### config.mk
export PLATFORM = asap7
export DESIGN_NAME = interrupt_controller_flat
export DESIGN_NICKNAME = d
export VERILOG_FILES = /design/src/rtl/interrupt_controller_if.sv /design/src/rtl/interrupt_controller.sv /design/src/flat_wrapper.sv
export SDC_FILE = /design/constraint.sdc
export NUM_CORES = 1
export LEC_CHECK = 0
export ABC_AREA = 1
export BUFFER_PORTS_ARGS = -buffer_cell BUFx2_ASAP7_75t_R
export CORE_MARGIN = 2
export CORE_UTILIZATION = 31
export CORNER = TC
export CTS_CLUSTER_DIAMETER = 8
export DETAILED_ROUTE_END_ITERATION = 16
export PLACE_DENSITY = 0.61
export SYNTH_ARGS = -nofsm -noshare
export SYNTH_HDL_FRONTEND = slang
export SYNTH_SLANG_ARGS = --single-unit
export TNS_END_PERCENT = 20
### constraint.sdc
# times in ps, capacitances in fF
create_clock -name clk -period 940 [get_ports clk]
set_input_delay 282 -clock clk [delete_from_list [all_inputs] [get_ports clk]]
set_output_delay 282 -clock clk [all_outputs]
set_load 1 [all_outputs]
### src/rtl/interrupt_controller_if.sv
// CPU-side register window of the interrupt controller: 2-bit select, write strobe,
// write data and combinational read data.
interface interrupt_controller_if;
  logic [1:0]  Addr;
  logic        WE;
  logic [31:0] DataIn;
  logic [31:0] DataOut;

  modport master (output Addr, output WE, output DataIn, input DataOut);
  modport slave  (input Addr, input WE, input DataIn, output DataOut);
endinterface

### src/rtl/interrupt_controller.sv
// Six-source interrupt controller: synchronises device lines, latches edge/level requests,
// and presents the single highest-priority eligible source to CP0 HWInterruptRequest[7:2].
module interrupt_controller #(
  parameter int unsigned SRC_COUNT = 6
) (
  input  logic                   clk,
  input  logic                   reset,
  input  logic [SRC_COUNT-1:0]   DevIrq,
  interrupt_controller_if.slave  bus,
  output logic [SRC_COUNT+1:2]   HWInterruptRequest
);

  logic [SRC_COUNT-1:0] s1Q, s2Q, prevQ;
  logic [SRC_COUNT-1:0] enQ, enD, modeQ, modeD;
  logic                 genQ, genD;
  logic [SRC_COUNT-1:0] pendQ, pendD, isrQ, isrD, hwQ, hwD;

  logic                 ctrlWr, pendWr, vecWr, eoiWr;
  logic [2:0]           id;
  logic [SRC_COUNT-1:0] newEdge, modeChg, ackHit, eoiHit, w1c, edgePend, elig;
  logic                 anyElig, blocked;
  logic [2:0]           vecIdx;
  logic [31:0]          vecRd;
  logic                 unusedDataIn;

  assign unusedDataIn = ^{bus.DataIn[31:17], bus.DataIn[15:14], bus.DataIn[7:6]};

  always_comb begin
    ctrlWr  = bus.WE && (bus.Addr == 2'd0);
    pendWr  = bus.WE && (bus.Addr == 2'd1);
    vecWr   = bus.WE && (bus.Addr == 2'd2);
    eoiWr   = bus.WE && (bus.Addr == 2'd3);
    id      = bus.DataIn[2:0];
    newEdge = s2Q & ~prevQ;
    modeChg = ctrlWr ? (bus.DataIn[8 +: SRC_COUNT] ^ modeQ) : '0;
    w1c     = pendWr ? bus.DataIn[SRC_COUNT-1:0] : '0;
    ackHit  = '0;
    eoiHit  = '0;
    for (int i = 0; i < SRC_COUNT; i++) begin
      ackHit[i] = vecWr && (id == 3'(i)) && pendQ[i];
      eoiHit[i] = eoiWr && (id == 3'(i));
    end

    // A new edge outranks W1C and acknowledge; an acknowledge outranks EOI.
    edgePend = (pendQ & ~(w1c | ackHit)) | newEdge;
    pendD    = ((modeQ & edgePend) | (~modeQ & s2Q)) & ~modeChg;
    isrD     = ((isrQ & ~eoiHit) | ackHit) & ~modeChg;

    enD   = ctrlWr ? bus.DataIn[SRC_COUNT-1:0] : enQ;
    modeD = ctrlWr ? bus.DataIn[8 +: SRC_COUNT] : modeQ;
    genD  = ctrlWr ? bus.DataIn[16] : genQ;
  end

  // Any in-service bit at or above a source's priority blocks it.
  always_comb begin
    blocked = 1'b0;
    elig    = '0;
    hwD     = '0;
    vecIdx  = 3'd0;
    anyElig = 1'b0;
    for (int i = 0; i < SRC_COUNT; i++) begin
      blocked = blocked | isrQ[i];
      elig[i] = pendQ[i] & enQ[i] & genQ & ~blocked;
      if (elig[i] && !anyElig) begin
        hwD[i]  = 1'b1;
        vecIdx  = 3'(i);
        anyElig = 1'b1;
      end
    end
  end

  always_comb begin
    vecRd                   = '0;
    vecRd[31]               = anyElig;
    vecRd[8 +: SRC_COUNT]   = isrQ;
    vecRd[2:0]              = vecIdx;
    bus.DataOut             = '0;
    unique case (bus.Addr)
      2'd0: begin
        bus.DataOut[SRC_COUNT-1:0]  = enQ;
        bus.DataOut[8 +: SRC_COUNT] = modeQ;
        bus.DataOut[16]             = genQ;
      end
      2'd1:    bus.DataOut[SRC_COUNT-1:0] = pendQ;
      2'd2:    bus.DataOut = vecRd;
      default: bus.DataOut = '0;
    endcase
  end

  always_ff @(posedge clk or negedge reset) begin
    if (!reset) begin
      s1Q   <= '0;
      s2Q   <= '0;
      prevQ <= '0;
      enQ   <= '0;
      modeQ <= '0;
      genQ  <= 1'b0;
      pendQ <= '0;
      isrQ  <= '0;
      hwQ   <= '0;
    end else begin
      s1Q   <= DevIrq;
      s2Q   <= s1Q;
      prevQ <= s2Q;
      enQ   <= enD;
      modeQ <= modeD;
      genQ  <= genD;
      pendQ <= pendD;
      isrQ  <= isrD;
      hwQ   <= hwD;
    end
  end

  assign HWInterruptRequest = hwQ;

endmodule

### src/flat_wrapper.sv
// flat-port wrapper written by rule: the top's interface ports become plain ports
module interrupt_controller_flat 
#(
  parameter int unsigned SRC_COUNT = 6
)
  (clk, reset, DevIrq, HWInterruptRequest, bus_Addr, bus_WE, bus_DataIn, bus_DataOut);
  interrupt_controller_if bus_i ();
  input  logic clk;
  input  logic reset;
  input  logic [SRC_COUNT-1:0] DevIrq;
  output logic [SRC_COUNT+1:2] HWInterruptRequest;
  input wire logic [$bits(bus_i.Addr)-1:0] bus_Addr;
  input wire logic [$bits(bus_i.WE)-1:0] bus_WE;
  input wire logic [$bits(bus_i.DataIn)-1:0] bus_DataIn;
  output wire logic [$bits(bus_i.DataOut)-1:0] bus_DataOut;
  assign bus_i.Addr = bus_Addr;
  assign bus_i.WE = bus_WE;
  assign bus_i.DataIn = bus_DataIn;
  assign bus_DataOut = bus_i.DataOut;
  interrupt_controller #(.SRC_COUNT(SRC_COUNT)) u_core (.clk(clk), .reset(reset), .DevIrq(DevIrq), .bus(bus_i), .HWInterruptRequest(HWInterruptRequest));
endmodule
# ---- Word-level counts from Yosys, hierarchy flattened
# Index checks and enable logic that the tools add are counted.
dict set report op_classes {
  eq_ne 8
  mux 22
  bitwise_logic 46
  reduce_logical 34
}
# cell count
set ops {}
lappend ops {{6-bit AND} 7}
lappend ops {{6-bit NOT} 5}
lappend ops {{1-bit logical AND} 27}
lappend ops {{6-bit bitwise OR} 4}
lappend ops {{1-bit AND} 18}
lappend ops {{6-bit case mux with 3 select lines} 1}
lappend ops {{15-bit two-way mux} 1}
lappend ops {{1-bit two-way mux} 13}
lappend ops {{6-bit two-way mux} 2}
lappend ops {{6-bit case mux with 2 select lines} 1}
lappend ops {{3-bit by 2-bit equality test with 1-bit output (second input constant)} 2}
lappend ops {{3-bit equality test (second input constant)} 2}
lappend ops {{3-bit two-way mux} 2}
lappend ops {{1-bit NOT} 6}
lappend ops {{6-bit bitwise XOR} 1}
lappend ops {{1-bit zero test} 5}
lappend ops {{1-bit bitwise OR} 5}
lappend ops {{2-bit equality test (second input constant)} 2}
lappend ops {{2-bit two-way mux} 2}
lappend ops {{3-bit by 1-bit equality test with 1-bit output (second input constant)} 1}
lappend ops {{3-bit zero test} 1}
lappend ops {{2-bit by 1-bit equality test with 1-bit output (second input constant)} 1}
lappend ops {{2-bit zero test} 1}
dict set report word_totals {
  ff_bits 49
  input_bits 43
  out_inout_bits 38
}

# ---- Longest topological paths before layout
# Gate-level depths: netlist of run 1.
dict set report logic_depth {
  word_depth 20
  mapped_depth 8
  mapped_depth_nobuf 8
}

# ---- Least setup slack after synthesis of run 1
# Ideal clock, no wire load.
dict set report synth_timing {
  kind {input port to output port}
  start {input port bus_Addr[1]}
  end {output port bus_DataOut[1]}
  t_arrival_ps 368.8
  path_slack_ps 289.2
  path_stages 4
  cell_sequence {INVx1 > AND2x2 > AO22x1 > AO21x1}
}
dict set report synth_via {
  elab_chain_len 2
}
# element line
set synth_lines {}
lappend synth_lines {{start, declared} flat_wrapper.sv:12} ;# input wire logic [$bits(bus_i.Addr)-1:0] bus_Addr;
lappend synth_lines {{2-bit equality test (tied with other cells)} interrupt_controller.sv:78} ;# unique case (bus.Addr)
lappend synth_lines {{6-bit case mux with 3 select lines *} interrupt_controller.sv:78}
lappend synth_lines {{end, declared} flat_wrapper.sv:15} ;# output wire logic [$bits(bus_i.DataOut)-1:0] bus_DataOut;
# Every way passes the cells marked *; elsewhere a longest branch is shown, timed or not.

# ---- Worst setup path in the final report of run 1
dict set report layout_timing {
  start {input port bus_Addr[0]}
  end {output port bus_DataOut[1]}
}
# The elaborated chain is that of the path after synthesis.

==> results of run 1 <==
## layout make-up
class	instances	area share (%)
sequential	49	41.0
inverter	62	6.11
tap	80	5.14
tie	67	6.46
timing repair buffer	43	6.91
clock inverter	1	0.225
clock buffer	7	1.96
multi-input combinational	140	32.2
## how the worst min path moves through the flow
stage,startpoint,endpoint,slack [ps],cells past startpoint
CTS,u_core.s1Q[1]$_DFF_PN0_,u_core.s2Q[1]$_DFF_PN0_,45,1
finish,u_core.s1Q[1]$_DFF_PN0_,u_core.s2Q[1]$_DFF_PN0_,44,1
floorplan,u_core.s1Q[0]$_DFF_PN0_,u_core.s2Q[0]$_DFF_PN0_,47,1
global placement,u_core.s1Q[4]$_DFF_PN0_,u_core.s2Q[4]$_DFF_PN0_,47,1
global route,u_core.s1Q[1]$_DFF_PN0_,u_core.s2Q[1]$_DFF_PN0_,46,1
detailed placement,u_core.s1Q[1]$_DFF_PN0_,u_core.s2Q[1]$_DFF_PN0_,47,1
## registers in the layout (all words and copies together) (netlist names)
name and cells:
u_core.HWInterruptRequest 6, u_core.enQ 6, u_core.isrQ 6, u_core.modeQ 6
u_core.pendQ 6, u_core.prevQ 6, u_core.s1Q 6, u_core.s2Q 6
u_core.genQ 1
## layout by cell type (no fill, tap or decap)
cell         synthesis  routed
NOR2x1              21      21
OR2x4                1       1
TIELOx1              1      18
OAI21x1             10      10
AND3x1               9       9
AOI21x1             16      16
OA211x2              6       6
OR3x1                7       7
NAND2x2              2       2
INVx4                1       1
AO21x1              20      20
NAND2x1             14      14
NOR2x2               1       1
NOR3x1               2       2
OR4x1                1       1
INVx2                1       1
BUFx8                0       1
TIEHIx1              1      49
INVx1               60      60
AO22x1              10      10
XNOR2x2              6       6
DFFASRHQNx1         49      49
BUFx2               20      43
INVx5                0       1
BUFx4                0       5
NAND3x1              1       1
AOI22x1              2       2
BUFx10               0       1
AND2x2              11      11
## critical path: cells and delay by family
family	cells	cell delay [ps]
AOI/OAI and AO/OA	2	59
buffers and inverters	2	40
and+or+nand+nor	1	49
## per-stage QoR
stage / hold slack (ps) / power, W / std cells
detailed placement: 47.0 / 0.000107 / 441
finish: 44.2 / 0.000144 / 449
global placement: 46.7 / 0.000107 / 441
CTS: 44.7 / 0.000145 / 449
floorplan: 46.6 / 0.0000981 / 340
global route: 45.8 / 0.000150 / 449
## synth_stat cells (2+ instances only)
library cell,n,area (um^2)
AND2x2,11,0.962
AND3x1,9,0.787
AO21x1,20,1.75
AO22x1,10,1.31
AOI21x1,16,1.87
AOI22x1,2,0.292
BUFx2,20,1.46
BUFx3,2,0.175
DFFASRHQNx1,49,18.6
INVx1,60,2.62
NAND2x1,14,1.22
NAND2x2,2,0.292
NOR2x1,21,1.84
NOR3x1,2,0.321
OA211x2,6,0.700
OAI21x1,10,1.17
OR3x1,7,0.612
XNOR2x2,6,0.962
## where the power goes
group | switching, W | internal, W
Combinational | 0.0000234 | 0.0000186
Sequential | 0.00000679 | 0.0000563
Clock | 0.0000205 | 0.0000184
## per-layer routing
layer	GRT usage, %	vias to the layer above
M1	-	960
M2	8.41	1316
M3	7.65	121
M4	1.90	34
M5	1.32	0
M6	0	0
M7	0	-
## cells by family (layout without fill, tap and decap cells)
family	count (synthesis)	after routing	synth area share [%]
buf+inv	84	113	11.7
compound gates	64	64	18.8
simple gates	70	70	17.4
other cells	2	67	0.232
xor+xnor	6	6	2.55
flops	49	49	49.3
==> impl_metrics.env, run 1 <==
export IMPL_stdcell_area_um2=45.3
export IMPL_root_buffer="BUFx4"
export IMPL_p_leak_nw=27.7
export IMPL_firstDrtPassIters=4
export IMPL_grt_pass1_wl_um=1170
export IMPL_synth_flop_cell="DFFASRHQNx1"
export IMPL_routed_via_density=5.41
export IMPL_grt_usage_pct=3.93
export IMPL_worst_clock_skew_ps=3.37
export IMPL_rows=40
export IMPL_fillers=635
export IMPL_powerDensity_nw_per_um2=3180
export IMPL_slew_violations=0
export IMPL_r2r_end="u_core.HWInterruptRequest[7]$_DFF_PN0_"
export IMPL_dpl_hpwl_um=587
export IMPL_finalWeightedCongestion=0.551
export IMPL_clk_latency_ps=58
export IMPL_critPathArrivalTime_ps=433
export IMPL_worst_pin_slew_ps=225
export IMPL_async_flop_share_pct=100
export IMPL_critical_path_class="in -> out"
export IMPL_drive_above_1_share_pct=21.7
export IMPL_ant_nets=0
export IMPL_postLayoutCoreUtil_pct=38.3
export IMPL_dieArea_um2=226
export IMPL_drc=0
export IMPL_htreeDepth=2
export IMPL_multi_input_area_um2=14.6
export IMPL_r2r_slack_ps=691
export IMPL_die_w_um=15.0
export IMPL_cp_cell_sequence="BUFx2 -> NOR2x1 -> AO22x1 -> AO21x1 -> BUFx2"
export IMPL_grt_pass1_vias=2316
export IMPL_cts_tree="done"
export IMPL_layout_setup_ws_ps=225
export IMPL_cts_resized_gates=0
export IMPL_cts_sinks=49
export IMPL_grt_max_degree=50
export IMPL_synth_cell_types=26
export IMPL_insertedDiodeCount=0
export IMPL_yosysSeqAreaShare_pct=49.3
export IMPL_wl_um=733
export IMPL_grt_overflow_total=0
export IMPL_wl_per_cell_um=1.63
export IMPL_max_slew_margin_rel_pct=29.8
export IMPL_crit_fanout=14
export IMPL_reg2reg_depth=6
export IMPL_crit_path_start_kind="input port"
export IMPL_io_pins=81
export IMPL_syn_area_um2=37.7
export IMPL_setup_viol=0
export IMPL_ys_warnings_count=1
export IMPL_highest_layer="M5"
export IMPL_core_area_um2=118
export IMPL_crit_slowest_cell="NOR2x1"
export IMPL_die_h_um=15.0
export IMPL_cp_startpoint="bus_Addr[0]"
export IMPL_fin_crit_sh_pct=76.1
export IMPL_rsz0062_at_grt="false"
export IMPL_cp_endpoint="bus_DataOut[1]"
export IMPL_required_ps=658
export IMPL_layout_nets=411
export IMPL_initial_core_util_pct=31.8
export IMPL_hold_viol_final=0
export IMPL_place_area_um2=44.4
export IMPL_critPathMostFrequentCell="BUFx2"
export IMPL_drt_iter0_markers=75
export IMPL_fmax_mhz=1400
export IMPL_wirelength_m2_um=292
export IMPL_outcome="complete, no violations"
export IMPL_clockBufferDepth=2
export IMPL_r2r_start="u_core.isrQ[0]$_DFF_PN0_"
export IMPL_dp_slack_ps=225
export IMPL_dr_wl_m4_um=59
export IMPL_area_growth_pct=20.4
export IMPL_post_synth_cell_area_avg_um2=0.137
export IMPL_cap_viol_max_count=0
export IMPL_cts_setup_buffers=0
export IMPL_port_buffers=43
export IMPL_hold_buffers=0
export IMPL_hold_class="reg -> reg"
export IMPL_seq_area_um2=18.6
export IMPL_synthCells=275
export IMPL_ys_ff_latch=49
export IMPL_min_period_ps=715
export IMPL_vias=2431
export IMPL_slowest_delay_ps=49
export IMPL_m3_length_um=346
export IMPL_cp_end_kind="output port"
export IMPL_numCtsBuffers=5
export IMPL_peakVddDrop_uv=1070
export IMPL_finalSetupTns_ps=0
export IMPL_path_clk_slew_ps=27
Note: power is estimated with default switching activity, not from simulation.
==> run 2, diff against run 1 <==
Settings changed: ABC_AREA 1 to 0, PLACE_DENSITY 0.61 to 0.63.
Clock period 940 ps to 650 ps, I/O delays scaled along.
==> run 2 against run 1 <==
Net effect:
- power increased by 39%
- via count increased by 7.0%
- hold slack improved by 1.1 ps
- non-clock buffer count increased by 2
- clock skew increased by 0.95 ps
- sequential cell count unchanged
- wire length increased by 11%
- largest power group unchanged
==> impl_metrics.env, run 2 <==
export IMPL_outcome="complete, no violations"
export IMPL_seq_area_um2=18.6
export IMPL_cts_resized_gates=0
export IMPL_ys_warnings_count=1
export IMPL_synthCells=270
export IMPL_numCtsBuffers=5
export IMPL_grt_pass1_wl_um=1280
export IMPL_ys_ff_latch=49
export IMPL_critPathArrivalTime_ps=381
export IMPL_setup_viol=0
export IMPL_cap_viol_max_count=0
export IMPL_cts_setup_buffers=0
export IMPL_layout_nets=402
export IMPL_synth_flop_cell="DFFASRHQNx1"
export IMPL_grt_max_degree=50
export IMPL_yosysSeqAreaShare_pct=48.9
export IMPL_vias=2602
export IMPL_core_area_um2=118
export IMPL_p_leak_nw=27.5
export IMPL_routed_via_density=5.91
export IMPL_layout_setup_ws_ps=73.9
export IMPL_root_buffer="BUFx4"
export IMPL_firstDrtPassIters=3
export IMPL_required_ps=455
export IMPL_worst_pin_slew_ps=218
export IMPL_path_clk_slew_ps=29
export IMPL_cts_tree="done"
export IMPL_cp_end_kind="output port"
export IMPL_synth_area_leaders="DFFASRHQNx1 49%, BUFx2 5.4%, INVx1 5.1%"
export IMPL_rsz0062_at_grt="false"
export IMPL_powerDensity_nw_per_um2=4410
export IMPL_slew_violations=0
export IMPL_whs_ps=45.4
export IMPL_hold_buffers=0
export IMPL_critical_path_class="in -> out"
export IMPL_layout_common_cells="49 x DFFASRHQNx1, 49 x TIEHIx1, 44 x INVx1"
export IMPL_drt_iter0_markers=73
export IMPL_min_period_ps=576
export IMPL_wl_um=812
export IMPL_crit_fanout=15
export IMPL_port_buffers=43
export IMPL_ant_nets=0
export IMPL_dpl_hpwl_um=617
export IMPL_rows=40
export IMPL_syn_area_um2=38.0
export IMPL_grt_pass1_vias=2467
export IMPL_insertedDiodeCount=0
export IMPL_hold_class="reg -> reg"
export IMPL_peakVddDrop_uv=1580
export IMPL_fillers=611
export IMPL_total_power_w=0.000200
export IMPL_multi_input_area_um2=15.3
export IMPL_area_growth_pct=19.2
export IMPL_clk_latency_ps=59
export IMPL_clockBufferDepth=2
export IMPL_synth_top_area_share_pct=48.9
export IMPL_fmax_mhz=1740
export IMPL_finalSetupTns_ps=0
export IMPL_drc=0
export IMPL_initial_core_util_pct=32.1
export IMPL_dieArea_um2=227
export IMPL_drive_above_1_share_pct=28.9
export IMPL_synth_top_cell_by_area="DFFASRHQNx1"
export IMPL_wl_per_cell_um=1.85
export IMPL_dp_slack_ps=74.8
export IMPL_max_slew_margin_rel_pct=31.8
export IMPL_ys_top_cells_by_count="49 x DFFASRHQNx1, 44 x INVx1, 28 x BUFx2, 18 x NAND2x1, 16 x AND2x2"
export IMPL_worst_clock_skew_ps=4.32
export IMPL_grt_overflow_total=0
export IMPL_hold_viol_final=0
export IMPL_die_h_um=15.1
export IMPL_finalWeightedCongestion=0.554
export IMPL_synth_most_common_cell="DFFASRHQNx1"
export IMPL_die_w_um=15.1
export IMPL_post_synth_cell_area_avg_um2=0.141
export IMPL_grt_usage_pct=4.34
export IMPL_cts_sinks=49
export IMPL_htreeDepth=2
export IMPL_async_flop_share_pct=100
export IMPL_crit_path_start_kind="input port"
export IMPL_fin_crit_sh_pct=88.6
export IMPL_io_pins=81
export IMPL_synth_cell_types=32
run 2: changes by cell type after synthesis, moves of 7 or more:
cell,delta
OAI21x1,-7
BUFx2,+8
AO22x1,-10
NOR2x1,-12
AOI21x1,-9
INVx1,-16
OA21x2,+8
run 2: worst paths after layout:
kind                                     startpoint                                     end  slack [ps]  depth (start not counted)
max                                     bus_Addr[0]                          bus_DataOut[0]          74                          7
min                         u_core.s1Q[4]$_DFF_PN0_                 u_core.s2Q[4]$_DFF_PN0_          45                          1
max reg2reg                u_core.isrQ[0]$_DFF_PN0_  u_core.HWInterruptRequest[7]$_DFF_PN0_         416                          4
min reg2reg                 u_core.s1Q[4]$_DFF_PN0_                 u_core.s2Q[4]$_DFF_PN0_          45                          1
max in group asynchronous                     reset                 u_core.genQ$_DFFE_PN0P_         431                          1
min in group asynchronous                     reset                 u_core.s1Q[5]$_DFF_PN0_         175                          1
run 2: final cells by class:
type	instances	share of cell area (%)
Clock buffer	6	1.58
Clock inverter	2	0.322
Inverter	44	4.25
Multi-Input combinational cell	147	33.9
Sequential cell	49	41.0
Tap cell	80	5.15
Tie cell	67	6.48
Timing Repair Buffer	45	7.31
run 2: layer usage:
layer / vias up / part of all wire, % / global-route usage [%] / wire (um)
M1: 992 / - / - / -
M2: 1419 / 40 / 9.53 / 324
M3: 158 / 43 / 7.71 / 349
M4: 33 / 11 / 2.29 / 87
M5: 0 / 6.0 / 1.96 / 49
M6: 0 / 0 / 0 / 0
M7: - / 0 / 0 / 0
run 2: report_power, final:
group          total [W]  switching, W  leakage, nW  internal (W)
logic          0.0000565     0.0000286         18.1     0.0000279
clock network  0.0000510     0.0000293         1.06     0.0000217
registers      0.0000921     0.0000111         8.32     0.0000810
total           0.000200     0.0000689         27.5      0.000131
run 2: critical path, stage by stage:
cell	delay [ps]
BUFx2	34
INVx1	20
BUFx3	31
NAND2x1	12
AO33x2	39
AO21x2	26
BUFx2	19
run 2: kinds of logic (layout without fill, tap and decap cells):
logic type	count (synthesis)	count (layout)	synth area share [%]
AO/OA/AOI/OAI	59	59	17.7
XOR/XNOR	6	6	2.54
buffers and inverters	72	97	10.4
flip-flops	49	49	48.9
other	2	67	0.231
AND/OR/NAND/NOR	82	82	20.1
run 2: metrics by stage:
stage / utilization (%) / area [um^2] / std cells
floorplan: - / 40.8 / 335
global placement: 37.5 / 44.4 / 432
detailed placement: 37.5 / 44.4 / 432
CTS: 38.2 / 45.3 / 440
global route: 38.2 / 45.3 / 440
finish: 38.2 / 45.3 / 440
